### config.mk
export PLATFORM = ihp-sg13g2
export DESIGN_NAME = alu_front_pipe
export DESIGN_NICKNAME = d
export VERILOG_FILES = /design/src/rtl/alu_front_pipe.sv
export SDC_FILE = /design/constraint.sdc
export NUM_CORES = 1
export LEC_CHECK = 0
export BUFFER_PORTS_ARGS = -buffer_cell sg13g2_buf_2
export CAP_MARGIN = 10
export CORE_MARGIN = 35
export CORE_UTILIZATION = 36
export DETAILED_ROUTE_END_ITERATION = 8
export PLACE_DENSITY = 0.68
export SLEW_MARGIN = 20
export SYNTH_ARGS = -nofsm -noshare
export SYNTH_HDL_FRONTEND = slang
export SYNTH_SLANG_ARGS = --single-unit
### constraint.sdc
create_clock -name clk -period 1.3 [get_ports clk]
set_input_delay 0.065 -clock clk [delete_from_list [all_inputs] [get_ports clk]]
set_output_delay 0.065 -clock clk [all_outputs]
set_load 0.01 [all_outputs]
### src/rtl/alu_front_pipe.sv
// ALU operand front-end: decodes shift/pass-through operand selection, then carries
// the result through a STAGES-deep valid/ready pipeline with flush.
module alu_front_pipe #(
    parameter int          WIDTH    = 32,
    parameter int          STAGES   = 2,
    parameter logic [4:0]  RTYPE_OP = 5'b01001
) (
    input  logic             clk,
    input  logic             rst_n,
    input  logic             flush,
    input  logic             in_valid,
    output logic             in_ready,
    input  logic [4:0]       aluop,
    input  logic [5:0]       func,
    input  logic [4:0]       shamt,
    input  logic [WIDTH-1:0] op1,
    input  logic [WIDTH-1:0] op2,
    output logic             out_valid,
    input  logic             out_ready,
    output logic [WIDTH-1:0] out_1,
    output logic [WIDTH-1:0] out_2,
    output logic             out_shift,
    output logic             out_arith
);
    localparam int SW = $clog2(WIDTH);
    localparam int DW = 2 * WIDTH + 2;

    logic [WIDTH-1:0] dec_1;
    logic [WIDTH-1:0] dec_2;
    logic             dec_shift;
    logic             dec_arith;
    logic [DW-1:0]    stage_data [STAGES];
    logic [STAGES-1:0] stage_vld;
    logic             advance;

    always_comb begin
        dec_1     = op1;
        dec_2     = op2;
        dec_shift = 1'b0;
        dec_arith = 1'b0;
        if (aluop == RTYPE_OP) begin
            case (func)
                6'h00, 6'h02, 6'h03: begin
                    dec_1     = op2;
                    dec_2     = {{(WIDTH-5){1'b0}}, shamt};
                    dec_shift = 1'b1;
                    dec_arith = (func == 6'h03);
                end
                // Variable shifts take the amount from rs, masked to the datapath width.
                6'h04, 6'h06, 6'h07: begin
                    dec_1     = op2;
                    dec_2     = {{(WIDTH-SW){1'b0}}, op1[SW-1:0]};
                    dec_shift = 1'b1;
                    dec_arith = (func == 6'h07);
                end
                default: begin
                    dec_1     = op1;
                    dec_2     = op2;
                    dec_shift = 1'b0;
                    dec_arith = 1'b0;
                end
            endcase
        end
    end

    assign advance  = !stage_vld[STAGES-1] || out_ready;
    assign in_ready = advance && !flush;

    always_ff @(posedge clk) begin
        if (!rst_n) begin
            stage_vld <= '0;
            for (int i = 0; i < STAGES; i++) stage_data[i] <= '0;
        end else begin
            if (flush) begin
                stage_vld <= '0;
            end else if (advance) begin
                stage_vld[0] <= in_valid;
                for (int i = 1; i < STAGES; i++) stage_vld[i] <= stage_vld[i-1];
            end
            // Data follows advance even on flush; only valid bits carry meaning.
            if (advance) begin
                stage_data[0] <= {dec_shift, dec_arith, dec_2, dec_1};
                for (int i = 1; i < STAGES; i++) stage_data[i] <= stage_data[i-1];
            end
        end
    end

    assign out_valid = stage_vld[STAGES-1];
    assign {out_shift, out_arith, out_2, out_1} = stage_data[STAGES-1];
endmodule

==> Yosys cells after proc, flatten, opt, wreduce, memory -nomap -nowiden <==
Memories as Yosys holds them, arrays and structs flattened.
Index checks and enable logic that the tools add are counted.
{ "op_classes": {"n_shift": 0, "n_lt_le_gt_ge": 0, "bitwise_logic": 3, "add_sub_neg": 0, "div_mod_pow": 0, "mux": 14, "n_mul": 0, "n_eq_ne": 6, "n_reduce_logical": 9} }
{ "ops": {"columns": ["operator", "n"], "rows": [
  ["$mux 66", 2],
  ["$mux 32", 3],
  ["$pmux 32 s2", 1],
  ["$eq 6x3->1 const B", 3],
  ["$eq 6x2->1 const B", 2],
  ["$mux 1", 7],
  ["$logic_not 6->1", 1],
  ["$reduce_or 3->1", 2],
  ["$reduce_or 6->1", 1],
  ["$eq 5x4->1 const B", 1],
  ["$logic_not 1->1", 2],
  ["$or 1x1->1", 2],
  ["$pmux 1 s2", 1],
  ["$reduce_or 2->1", 1],
  ["$logic_and 1x1->1", 1],
  ["$logic_or 1x1->1", 1],
  ["$not 1->1", 1]
]} }
{ "word_totals": {"input_bits": 85, "out_inout_bits": 68, "ram_bits": 132, "rom_bits": 0, "latchBits": 0, "regBits": 2, "n_memories": 1, "wordCells": 34} }
{ "memory_table": {"columns": ["memory", "words", "word_bits", "read_ports", "rd_clocked_by_memory_dff", "wr", "line_no", "source"], "rows": [
  ["stage_data", 2, 66, 2, 0, 2, "32", "logic [DW-1:0] stage_data [STAGES];"]
]} }

==> Depth between registers and ports, before layout <==
Gate-level depths: netlist (run 1).
{ "logic_depth": {"depth_word": 6, "ltp_mapped": 7, "ltp_nobuf": 4} }

==> Worst setup path after synthesis (run 1) <==
OpenSTA, ideal clock, no wires.
{ "synth_path": {"path_kind": "input to register", "startpoint": "in func[5]", "endpoint": "mem stage_data[0][10] in the netlist's numbering", "setup_ps": 131, "path_stages": 6, "t_arrival_ps": 898, "slack_ps": 271, "required_time_ps": 1169, "path_buffers": 2, "cell_sequence": "or4_1 -> nor4_2 -> and2_1 -> buf_2 -> buf_8 -> a221oi_1"} }
{ "synth_rtl": {"columns": ["item", "line_no", "source"], "rows": [
  ["start: declaration", "14", "input logic [5:0] func,"],
  ["end: declaration", "32", null]
]} }

==> Worst setup path in the final report (run 1) <==
{ "layout_path": {"startpoint": "reg stage_vld[1]", "endpoint": "out in_ready"} }
{ "layout_via": {"elab_chain_cells": 3} }
{ "layout_lines": {"columns": ["item", "line_no", "source"], "rows": [
  ["start: declaration", "33", "logic [STAGES-1:0] stage_vld;"],
  ["start signal: assignment", "71", "stage_vld <= '0;"],
  ["start signal: assignment", "75", "stage_vld <= '0;"],
  ["$logic_not 1->1", "66", "assign advance = !stage_vld[STAGES-1] || out_ready;"],
  ["$logic_or 1x1->1", "66", null],
  ["$logic_and 1x1->1", "67", "assign in_ready = advance && !flush;"],
  ["end: declaration", "12", "output logic in_ready,"]
]} }
No other way between the ends.

==> results.txt, run 1 <==
- Status: finished with violations
* Failing checks: max-fanout violations
- Clock-pin slew reported for the worst setup and hold paths after clock tree synthesis: 0.03 ns
- Multiplexer fraction of the synthesized cell area: 0%
- Number of DRC violations after detailed-routing iteration 0: 213
- Clock skew on the completed layout was measured at 0.00665 ns.
- Mapped cell area: 11200 sq um
- Clock tree from TritonCTS: built
- In the final layout, flip-flops and latches occupy 6560 sq um.
* Number of input and output port buffers inserted: 152
- Summed over all layers, the routed wires come to 29000 microns.
- STA classifies the critical path startpoint as a flop.
- Data required time of the critical path: 1.24 ns
- Of the cells placed in the final design, the portion with a size suffix greater than 1 is 21.2%.
- Row count: 45
- Leakage power: 992 nW
- The average instance in the mapped netlist occupies 16.5 sq um.
- Number of synthesized register bits: 134
- Drt drc: 0
- Effective utilization at floorplan: 37.5%
- Placeable core area: 30000 sq um
* Remaining antenna violation count after routing: 0
- Clock share of power: 44.3%
- Crit path time final: 1.20 ns
* Height of the chip: 247 microns
- Switching power: 0.00189 W
- By area the synthesized netlist is led by dfrbpq_1 (58%), nand2_1 (8.9%), a21oi_1 (6.5%).
* Largest fanout on the critical path: 8
- The share of total power dissipated in sequential elements is 50.3%.
- Portion of synthesized cell area occupied by the leading cell type: 58.5%
* Internal power component: 0.00977 W
- The finished cells cover 16000 sq um.
* Clk sinks: 134
* Average routed wire per standard cell: 27.6 microns
- From synthesis to final layout, the design area changed by 42.4%.
- Net switching is 16.2% of the power.
- Worst-case headroom to the max-slew limit: 89.3%
* Number of global-route vias before repair: 5953
- The worst path uses 92.2% of the clock period.
- In the routed layout, each cell is associated on average with a via count of 5.16.
- Dividing total power by cell area gives a power density of 730 nW/um^2.
- Cell variety after synth: 22
* Detailed placement HPWL: 22100 microns
- Initial antenna violation count: 0
* GR Util All Layers: 6.28%
- Global routing finished with a remaining overflow of 0.
* GP Congestion: 0.555
- Counting the buffers created by CTS gives 49.
- Worst hold path class: input pin to flop
- The first global-routing pass estimated 43200 microns of wire.
- Setup repair after global routing left no endpoint under its margin.
* Filler instances: 1649
- The worst setup path is of the flop to primary output kind.
- XOR/XNOR share of the synthesized area: 0%
* Antenna cells: 0
- During tapcell insertion the tool placed 0 well taps.
* Final Setup Violations: 0
- Total vias in the final route: 5419
- Achievable clock frequency: 834 MHz
* DIE AREA: 60800 sq um
* Pins Over Slew Limit: 0
- Entering global routing, the biggest net connects 17 pins.
- For the pin with the worst max-slew slack, the measured transition is 0.268 ns.
* Multi-input gate area in the final layout: 3400 sq um
* Final #Nets: 1131
- Crit path arrival time: 1.13 ns
* Number of buffers between clock root and the deepest sink: 3
* Cell taking the most area after synthesis: dfrbpq_1
- Final Instance Count excl. Fillers: 1050
- Share of power burned in combinational logic: 5.4%
* Ports: 153
- Number of max-fanout violations in the final report: 1
* Category of the worst setup path capture point: primary output
- Number of cells in the design after placement: 921
* Count of TritonRoute iterations in the first routing pass: 4
- Max-cap violations in this run came to 0.
- For this run, the number of Yosys warnings is 1.
* Cell count after synthesis: 679
* Area fraction in and, or, nand and nor cells after synthesis: 12.8%
- Clock network latency to the later pin of the worst-skew pair: 0.37 ns
- Proportion of synthesized chip area in sequential cells: 58.5%
- H-tree levels: 5
- By area, the combinational part of the netlist is dominated by compound AO/OA/AOI/OAI gates.
- Utilization of the core after routing: 53.3%
- Root Driver: buf_8
- Post-Place Cell Area: 13200 sq um
- Synthesized-area fraction occupied by ao, oa, aoi and oai cells: 17.4%
* Width of the die: 247 microns
* IR Drop Worst-Case VDD: 11.1 mV
* Final Hold Fails: 0
[cells in the final DEF (no fill, tap or decap)]
master / synthesis / routed
buf_2: 5 / 166
nand2_1: 137 / 137
dfrbpq_1: 134 / 134
tiehi: 1 / 134
a21oi_1: 80 / 80
dlygate4sd3_1: 0 / 74
inv_1: 66 / 72
buf_1: 99 / 52
a221oi_1: 37 / 37
buf_8: 3 / 35
o21ai_1: 32 / 32
and2_1: 28 / 27
a21o_1: 27 / 27
buf_16: 0 / 16
nor2_1: 8 / 8
a22oi_1: 5 / 5
nand2b_1: 4 / 4
nor2b_2: 0 / 2
or4_1: 1 / 1
nor2b_1: 3 / 1
nor4_2: 1 / 1
nor3_1: 1 / 1
nand4_1: 1 / 1
and2_2: 0 / 1
nor2_2: 1 / 1
buf_4: 5 / 1
[worst paths after layout]
kind	startpoint	end	slack [ns]	cells past startpoint
worst max-delay path	stage_vld[1]$_SDFFE_PP0P_	in_ready	0.10	6
worst min-delay path	out_ready	stage_data[0][98]$_SDFFCE_PN0P_	0.02	5
worst max register to register	stage_vld[1]$_SDFFE_PP0P_	stage_data[0][47]$_SDFFCE_PN0P_	0.16	5
worst min register to register	stage_vld[0]$_SDFFE_PP0P_	stage_vld[1]$_SDFFE_PP0P_	0.28	2
[cells by family (layout without fill, tap and decap cells)]
family                 after synthesis  in the layout
AND/OR/NAND/NOR                    185            185
buffers and inverters              178            416
other                                1            134
AO/OA/AOI/OAI                      181            181
flip-flops                         134            134
[metal layers]
| metal | GRT usage [%] | wire, microns | vias to the layer above |
|---|---|---|---|
| Metal1 | - | - | 2892 |
| Metal2 | 14.9 | 15500 | 2457 |
| Metal3 | 10.6 | 13100 | 68 |
| Metal4 | 0.0488 | 369 | 2 |
| Metal5 | 0 | 8 | - |
[sequential cells by signal, indices dropped and copies added, names as in the netlist]
name / cells
stage_vld: 2
stage_data: 132
[power groups by stage]
stage               logic (W)  clock network [W]  registers, W
global route         0.000701            0.00545       0.00587
finish               0.000632            0.00517       0.00586
detailed placement   0.000478                  0       0.00590
global placement     0.000474                  0       0.00590
floorplan            0.000272                  0       0.00588
CTS                  0.000626            0.00522       0.00586
[metrics by stage]
step	worst slack (ns)	TNS [ns]	hold slack (ns)	total power [W]
finish	0.101	0	0.0164	0.0117
global route	0.0140	0	0.0265	0.0120
CTS	0.00247	0	0.0148	0.0117
detailed placement	-0.0584	-0.849	0.245	0.00638
global placement	-0.0153	-0.128	0.244	0.00637
floorplan	0.271	0	0.168	0.00615
[area by class of cell]
type / count / share of cell area [%]
flip-flops and latches: 134 / 41.1
multi-input cells: 366 / 21.3
repair buffers: 295 / 19.7
clock buffers: 49 / 9.41
tie cells: 134 / 6.08
inverters: 66 / 2.25
clock inverters: 6 / 0.204
[timing repair]
action | in CTS | in global routing
gates resized for setup | 4 | 6
setup buffers | 0 | 0
pin swaps | 0 | 0
hold buffers | 74 | 0
setup endpoints to repair | 1 | 20
endpoints found under the hold margin | 67 | 0
gates cloned | 0 | 0
[worst max-delay path, stage by stage (launching register included)]
cell and delay (ns):
dfrbpq_1 0.19, nor2b_2 0.12, buf_4 0.12, buf_2 0.11, buf_8 0.09, nor2_1 0.04, buf_2 0.09
[cell usage after synthesis, drive strengths merged]
cell and count:
nor3 1, nand2 137, a21o 27, nand2b 4
nor4 1, a21oi 80, a221oi 37, o21ai 32
dfrbpq 134, nand4 1, tiehi 1, a22oi 5
buf 112, or4 1, and2 28, nor2b 3
inv 66, nor2 9
Power figures use the tool's default switching activity.
==> inputs of run 2 (changes only) <==
--- a/config.mk
+++ b/config.mk
@@ -10,7 +10,8 @@
 export CORE_MARGIN = 35
 export CORE_UTILIZATION = 36
 export DETAILED_ROUTE_END_ITERATION = 8
-export PLACE_DENSITY = 0.68
+export MAX_ROUTING_LAYER = Metal4
+export PLACE_DENSITY = 0.7
 export SLEW_MARGIN = 20
 export SYNTH_ARGS = -nofsm -noshare
 export SYNTH_HDL_FRONTEND = slang
==> constraint.sdc (replaced) <==
create_clock -name clk -period 1.02 [get_ports clk]
set_input_delay 0.051 -clock clk [delete_from_list [all_inputs] [get_ports clk]]
set_output_delay 0.051 -clock clk [all_outputs]
set_load 0.01 [all_outputs]
==> results.txt, run 2 (same netlist as run 1, synthesis figures left out) <==
- The run finished, with violations left.
- Failing checks: max-fanout violations, negative setup slack
- The die boundary height is 247 microns (unchanged).
* Max FFs per register: 132 (unchanged)
- The first-pass GRT wire length is 43600 microns (+0.88%).
* Total length of routed wires: 29400 microns (+1.4%)
- Sw frac: 16.2% (about the same)
* Worst setup SP type: flop
- The post-route non-filler standard cell count is 1089 (+3.7%).
- Placeable core area: 30000 sq um (unchanged)
- Initial antenna violation count: 0 (unchanged)
- Most prevalent standard cell on the critical path: buf_8
* Clock-pin slew reported for the worst setup and hold paths after clock tree synthesis: 0.03 ns (about the same)
- The Metal4 wirelength from detailed routing was 435 microns (+18%).
* DIE AREA: 60800 sq um (unchanged)
- Growth of design area from synthesis to finish: 51.1%
- The number of max-fanout violations in the final report was 1 (unchanged).
- Slack of the critical path: -0.0295 ns (-0.130 ns)
* Largest register by flop count: stage_data
- The maximum level of the CTS H-tree came to 5 (unchanged).
- The final HPWL from detailed placement came to 22200 microns (+0.32%).
- Ports: 153 (unchanged)
- The tap cell instance count came to 0 (unchanged).
* Worst hold path class: input pin to flop
- Utilization of the core after routing: 56.6% (+3.3 points)
* Count of TritonRoute iterations in the first routing pass: 4 (unchanged)
- Number of input and output port buffers inserted: 152 (unchanged)
- The top cell types in the final layout, fill and taps aside, are buf_2 (174), nand2_1 (137), dfrbpq_1 (134), tiehi (134), a21oi_1 (80).
- Hold_ws: 0.0235 ns (+0.00710 ns)
- The starting DRC count in detailed routing was 185 (-13%).
* Internal power component: 0.0125 W (+28%)
- Avg Vias per Cell: 5.05 (-2.1%)
* IR Drop Worst-Case VDD: 27.0 mV (+140%)
- Clk sinks: 134 (unchanged)
- Cts bufs inserted: 49 (unchanged)
- Number of cells in the design after placement: 941 (+2.2%)
* Root Driver: buf_8
* Final #Nets: 1170 (+3.4%)
- On the critical path the largest part of the delay comes from buffers and inverters.
- Routed length on Metal3: 12900 microns (-2.2%)
- The number of DRC violations after detailed routing is 0 (unchanged).
* Number of global-route vias before repair: 5909 (-0.74%)
- Logic depth of the worst register-to-register path: 7 (+2)
* Registers with the most flip-flops: stage_data: 132 flops, stage_vld: 2 flops
- Worst-case headroom to the max-slew limit: 91.7% (+2.4 points)
* Final Setup Violations: 20 (+20)
- Width of the die: 247 microns (unchanged)
- Buf/Inv on CP: 4 (unchanged)
- Biggest cell delay along the critical path: 0.17 ns (-0.02 ns)
* Crit Reg-Reg Endpoint: stage_data[0][24]$_SDFFCE_PN0P_
* Path length in cells of the critical path: 7 (+1)
- Fin Clk Skew: 0.0133 ns (+0.00667 ns)
* Maximum number of pins on one net before global-route repair: 17 (unchanged)
- GP Congestion: 0.686 (+24%)
* GR Overflow Total: 0 (unchanged)
* Leakage power: 958 nW (-3.5%)
* Category of the worst setup path capture point: flop
- Clock network latency to the later pin of the worst-skew pair: 0.37 ns (about the same)
* Crit path arrival time: 1.27 ns (+0.14 ns)
- The number of endpoints with negative hold slack in the final report was 0 (unchanged).
* Largest fanout on the critical path: 8 (unchanged)
- Critical register-to-register path startpoint: stage_vld[1]$_SDFFE_PP0P_
* Critical path class: flop to flop
- TritonCTS built the clock tree.
- The combinational group share of total power came to 5.7% (+0.3 points).
- The row count is 45 (unchanged).
- The number of violations of the max-capacitance limit came to 0 (unchanged).
- Unrepaired setup endpoints after global routing: true
- The filler cell count in the final layout is 1589 (-3.6%).
- Worst setup slack for register-to-register paths: -0.03 ns (-0.19 ns)
- The overall fraction of global-route tracks in use came to 8.76% (+2.5 points).
* Average routed wire per standard cell: 27.0 microns (-2.2%)
* Critical path cell sequence: nor2b_2 -> buf_2 -> buf_1 -> nor2_2 -> buf_8 -> buf_8 -> a221oi_1
- Fraction of final layout cells sized beyond drive strength 1: 25.1% (+3.8 points)
- The effective utilization at floorplan was 37.5% (unchanged).
- Crit path time final: 1.05 ns
- Data required time of the critical path: 1.24 ns (about the same)
- Derived from the worst setup path, the maximum achievable clock frequency is 953 MHz.
* Cell count of the worst hold path: 5 (unchanged)
- Commonest non-fill, non-tap cell in the layout: buf_2
- The critical path starts at stage_vld[1]$_SDFFE_PP0P_.
- The number of pins with negative max-slew slack in the final report is 0 (unchanged).
- The share of total power in the clock network is 44.2% (about the same).
- Dividing the final minimum period by the clock period gives 103%.
- The net switching power came to 0.00242 W (+28%).
* Flop pwr share: 50.1% (-0.2 points)
- Critical Path Slowest Stage Cell: dfrbpq_1
- Remaining antenna violation count after routing: 0 (unchanged)
- Transition time of the tightest slew-check pin: 0.208 ns (-0.0606 ns)
* Total vias in the final route: 5503 (+1.6%)
* Number of buffers between clock root and the deepest sink: 3 (unchanged)
- The post-route Metal2 wirelength is 16100 microns (+4.2%).
- The total power divided by cell area came to 879 nW/um^2 (+21%).
* Antenna cells: 0 (unchanged)
- The most critical setup path has its endpoint at stage_data[0][24]$_SDFFCE_PN0P_.
-- run 2: cell count changes in the layout (fill, tap and decap cells not counted), sizes merged --
cell         before  now
dlygate4sd3      74   76
buf             270  306
dlygate4sd2       0    1
-- run 2: layout make-up --
| class | instances | area, sq um | area share, % |
|---|---|---|---|
| timing repair buffer | 334 | 4110 | 24.2 |
| sequential | 134 | 6560 | 38.7 |
| inverter | 66 | 359 | 2.12 |
| multi-input combinational | 366 | 3420 | 20.2 |
| clock buffer | 49 | 1500 | 8.87 |
| clock inverter | 6 | 32.7 | 0.193 |
| tie | 134 | 973 | 5.73 |
-- run 2: what timing repair did --
action	in CTS	in global routing
endpoints found under the hold margin	68	0
setup buffers	13	5
gates resized for setup	39	14
hold buffers	77	0
pin swaps	14	4
setup endpoints to repair	106	117
-- run 2: metrics by stage --
step           setup TNS [ns]  total power [W]  cell area [sq um]  setup slack (ns)
2_1_floorplan               0          0.00784              12200           0.00524
5_1_grt                 -2.05           0.0154              17000           -0.0704
4_1_cts                -0.214           0.0150              16900           -0.0380
3_3_place_gp            -7.66          0.00813              13700            -0.130
6_report               -0.231           0.0149              17000           -0.0295
3_5_place_dp            -9.57          0.00815              13700            -0.211
-- run 2: worst min path at each step --
stage                     slack [ns]                              end      from
after floorplan                 0.14                         in_ready     flush
after global placement          0.23  stage_data[0][14]$_SDFFCE_PN0P_   op1[14]
after detailed placement        0.23  stage_data[0][28]$_SDFFCE_PN0P_   op1[28]
after CTS                     0.0006  stage_data[0][35]$_SDFFCE_PN0P_  shamt[3]
after global routing            0.02  stage_data[0][35]$_SDFFCE_PN0P_  shamt[3]
final                           0.02  stage_data[0][35]$_SDFFCE_PN0P_  shamt[3]
-- run 2: worst min-delay path, stage by stage --
cell and delay (ns):
buf_2 0.05, nor2_1 0.03, a21oi_1 0.05, a22oi_1 0.07, a21oi_1 0.07
-- run 2: metal layers --
metal	global-route usage (%)	share of wire [%]	vias to the layer above
Metal5	-	0	-
Metal1	-	-	2962
Metal2	15.6	55	2463
Metal4	0.0698	1.5	0
Metal3	10.2	44	78
-- run 2: power groups by stage --
stage	logic, W	registers, W	clock network (W)
6_report	0.000853	0.00747	0.00659
5_1_grt	0.000943	0.00748	0.00696
3_3_place_gp	0.000617	0.00751	0
3_5_place_dp	0.000629	0.00752	0
4_1_cts	0.000842	0.00747	0.00667
2_1_floorplan	0.000347	0.00749	0
==> inputs of run 3 (changes only) <==
--- a/config.mk
+++ b/config.mk
@@ -7,11 +7,14 @@
 export LEC_CHECK = 0
 export BUFFER_PORTS_ARGS = -buffer_cell sg13g2_buf_2
 export CAP_MARGIN = 10
+export CELL_PAD_IN_SITES_DETAIL_PLACEMENT = 1
+export CELL_PAD_IN_SITES_GLOBAL_PLACEMENT = 2
 export CORE_MARGIN = 35
-export CORE_UTILIZATION = 36
+export CORE_UTILIZATION = 32
+export CTS_CLUSTER_DIAMETER = 30
 export DETAILED_ROUTE_END_ITERATION = 8
 export MAX_ROUTING_LAYER = Metal4
-export PLACE_DENSITY = 0.7
+export PLACE_DENSITY = 0.88
 export SLEW_MARGIN = 20
 export SYNTH_ARGS = -nofsm -noshare
 export SYNTH_HDL_FRONTEND = slang
==> results.txt, run 3 (same netlist as run 1, synthesis figures left out) <==
- The run finished, with violations left.
- Failing checks: max-fanout violations, negative setup slack
- Average routed wire per standard cell: 29.2 microns (+8.1%)
* Row count: 48 (+6.7%)
* Final clock period utilization by the worst path: 102% (-0.39 points)
- The horizontal extent of the die is 257 microns (+4.3%).
- Leaving out fill and tap cells, the most frequent cell in the layout is buf_2.
- The maximum clock frequency is 956 MHz (+0.38%).
* Clk sinks: 134 (unchanged)
- The maximum level of the CTS H-tree is 5 (unchanged).
- Detailed placement HPWL: 24200 microns (+9.2%)
- GP Congestion: 0.683 (-0.50%)
- The slew at the pin with the worst max-slew slack was 0.209 ns (+0.00134 ns).
- The net total in the final layout came to 1170 (unchanged).
- Critical register-to-register path startpoint: stage_vld[1]$_SDFFE_PP0P_
- The total grt overflow was 0 (unchanged).
- Remaining antenna violation count after routing: 0 (unchanged)
- Fin Clk Skew: 0.0192 ns (+0.00588 ns)
- The effective utilization at floorplan came to 33.1% (-4.4 points).
* Worst-case headroom to the max-slew limit: 91.7% (about the same)
- IR Drop Worst-Case VDD: 11.7 mV (-57%)
- The number of vias in the routed layout is 5512 (+0.16%).
- Avg Vias per Cell: 5.06 (+0.16%)
* Hold_ws: 0.0229 ns (-0.000564 ns)
- Max FFs per register: 132 (unchanged)
- The total negative setup slack was -0.0595 ns (+0.171 ns).
* Maximum number of pins on one net before global-route repair: 17 (unchanged)
- GR Util All Layers: 8.70% (-0.063 points)
- Total length of routed wires: 31800 microns (+8.1%)
- Largest fanout on the critical path: 8 (unchanged)
- Slack of the critical path: -0.0255 ns (+0.00398 ns)
- Most prevalent standard cell on the critical path: buf_8
* Number of max-fanout violations in the final report: 1 (unchanged)
* Num tapcells: 0 (unchanged)
- Clock-pin slew reported for the worst setup and hold paths after clock tree synthesis: 0.03 ns (about the same)
- Worst setup SP type: flop
- Data required time of the critical path: 1.22 ns (-0.02 ns)
- Category of the worst setup path capture point: flop
- The final-report setup violation count came to 5 (-75%).
* Total power density per cell area: 885 nW/um^2 (+0.66%)
- The biggest cell delay along the critical path came to 0.18 ns (about the same).
- Fraction of final layout cells sized beyond drive strength 1: 24.0% (-1.1 points)
- Highest-count cells in the layout ignoring fill and taps: buf_2 (163), nand2_1 (137), dfrbpq_1 (134), tiehi (134), a21oi_1 (79)
* Final instance area: 16900 sq um (-0.47%)
* Initial antenna violation count: 0 (unchanged)
- Pins Over Slew Limit: 0 (unchanged)
- The total leakage power came to 1110 nW (+16%).
- Height of the chip: 257 microns (+4.3%)
- The largest individual stage delay along the critical path comes from the cell dfrbpq_1.
* Reported max-cap violation count: 0 (unchanged)
- Crit path launch: stage_vld[1]$_SDFFE_PP0P_
- Area occupied by registers: 6560 sq um (unchanged)
- The TritonCTS buffer count came to 49 (unchanged).
- Number of DRC violations after detailed-routing iteration 0: 212 (+15%)
- Placeable core area: 34000 sq um (+13%)
- TritonCTS built the clock tree.
- The filler cell count in the final layout came to 2243 (+41%).
- The final critical-path required period is 1.05 ns (-0.00398 ns).
- The critical path goes through buf_2 -> nand2b_1 -> buf_8 -> and2_2 -> buf_8 -> buf_16 -> a221oi_1.
* Drt drc: 0 (unchanged)
* Count of TritonRoute iterations in the first routing pass: 4 (unchanged)
- The number of antenna diodes is 0 (unchanged).
* Largest register by flop count: stage_data
- The first-pass GRT wire length is 46800 microns (+7.4%).
- Setup repair after global routing could not meet its margin everywhere.
- The clock latency of the later-clocked register in the worst-skew pair came to 0.38 ns (about the same).
- Root Driver: buf_8
* Worst hold path class: input pin to flop
- The standard cell area after detailed placement came to 13800 sq um (+0.54%).
- The number of buffers inserted by port buffering is 152 (unchanged).
- The overall die area was 66200 sq um (+8.9%).
* Crit path arrival time: 1.25 ns (-0.02 ns)
* Multi-input gate area in the final layout: 3410 sq um (-0.37%)
* Growth of design area from synthesis to finish: 50.4%
- Number of buffers between clock root and the deepest sink: 3 (unchanged)
- The startpoint identified for the worst hold timing path is shamt[4].
* Final Hold Fails: 0 (unchanged)
- The critical path is of the flop to flop type.
* Registers with the most flip-flops: stage_data: 132 flops, stage_vld: 2 flops
* Ports: 153 (unchanged)
* Number of global-route vias before repair: 6237 (+5.6%)
## run 3: cell types whose count changed in the layout (fill, tap and decap cells not counted), moves of 2 or more
cell / delta
buf_1: +15
buf_2: -11
dlygate4sd3_1: -5
buf_4: +2
nand2b_1: +2
nand2b_2: -2
## run 3: final cells by class
class                           count  area share, %
Multi-Input combinational cell    366           20.2
Tie cell                          134           5.76
Clock buffer                       49           8.91
Clock inverter                      6          0.193
Inverter                           66           2.13
Timing Repair Buffer              334           23.9
Sequential cell                   134           38.9
## run 3: layer usage
metal | share of wire (%) | global-route usage [%] | up-vias | routed length [microns]
Metal1 | - | - | 2981 | -
Metal2 | 56 | 15.9 | 2490 | 17800
Metal3 | 43 | 9.93 | 41 | 13800
Metal4 | 0.52 | 0 | 0 | 164
Metal5 | 0 | - | - | 0
## run 3: critical path, delay by kind of cell, from the launching register on
family          cells  cell delay (ns)
compound gates      1             0.16
buf+inv             4             0.35
flops               1             0.18
simple gates        2             0.20
## run 3: path summary, 6_finish.rpt
kind	end	slack, ns	cells past startpoint
worst max-delay path	stage_data[0][5]$_SDFFCE_PN0P_	-0.03	7
worst min-delay path	stage_data[0][36]$_SDFFCE_PN0P_	0.02	5
worst max register to register	stage_data[0][5]$_SDFFCE_PN0P_	-0.03	7
worst min register to register	stage_data[0][89]$_SDFFCE_PN0P_	0.29	2
## run 3: report_power, final
group | switching (W) | total (W) | internal (W)
clock network | 0.00195 | 0.00661 | 0.00466
registers | 0.0000853 | 0.00747 | 0.00739
logic | 0.000418 | 0.000865 | 0.000447
total | 0.00245 | 0.0149 | 0.0125
## run 3: through the flow
step / total power [W] / cells / util, % / worst slack, ns
2_1_floorplan: 0.00784 / 812 / - / 0.00524
3_3_place_gp: 0.00815 / 947 / 40.5 / -0.183
3_5_place_dp: 0.00817 / 949 / 40.5 / -0.228
4_1_cts: 0.0150 / 1080 / 48.8 / -0.00905
5_1_grt: 0.0154 / 1089 / 49.7 / -0.0614
6_report: 0.0149 / 1089 / 49.7 / -0.0255
## run 3: what timing repair did
action / 4_1_cts / 5_1_grt
endpoints found under the setup margin: 79 / 68
resized for setup: 16 / 24
setup buffers: 6 / 8
endpoints found under the hold margin: 67 / 3
hold buffers: 70 / 2
pin swaps: 1 / 23
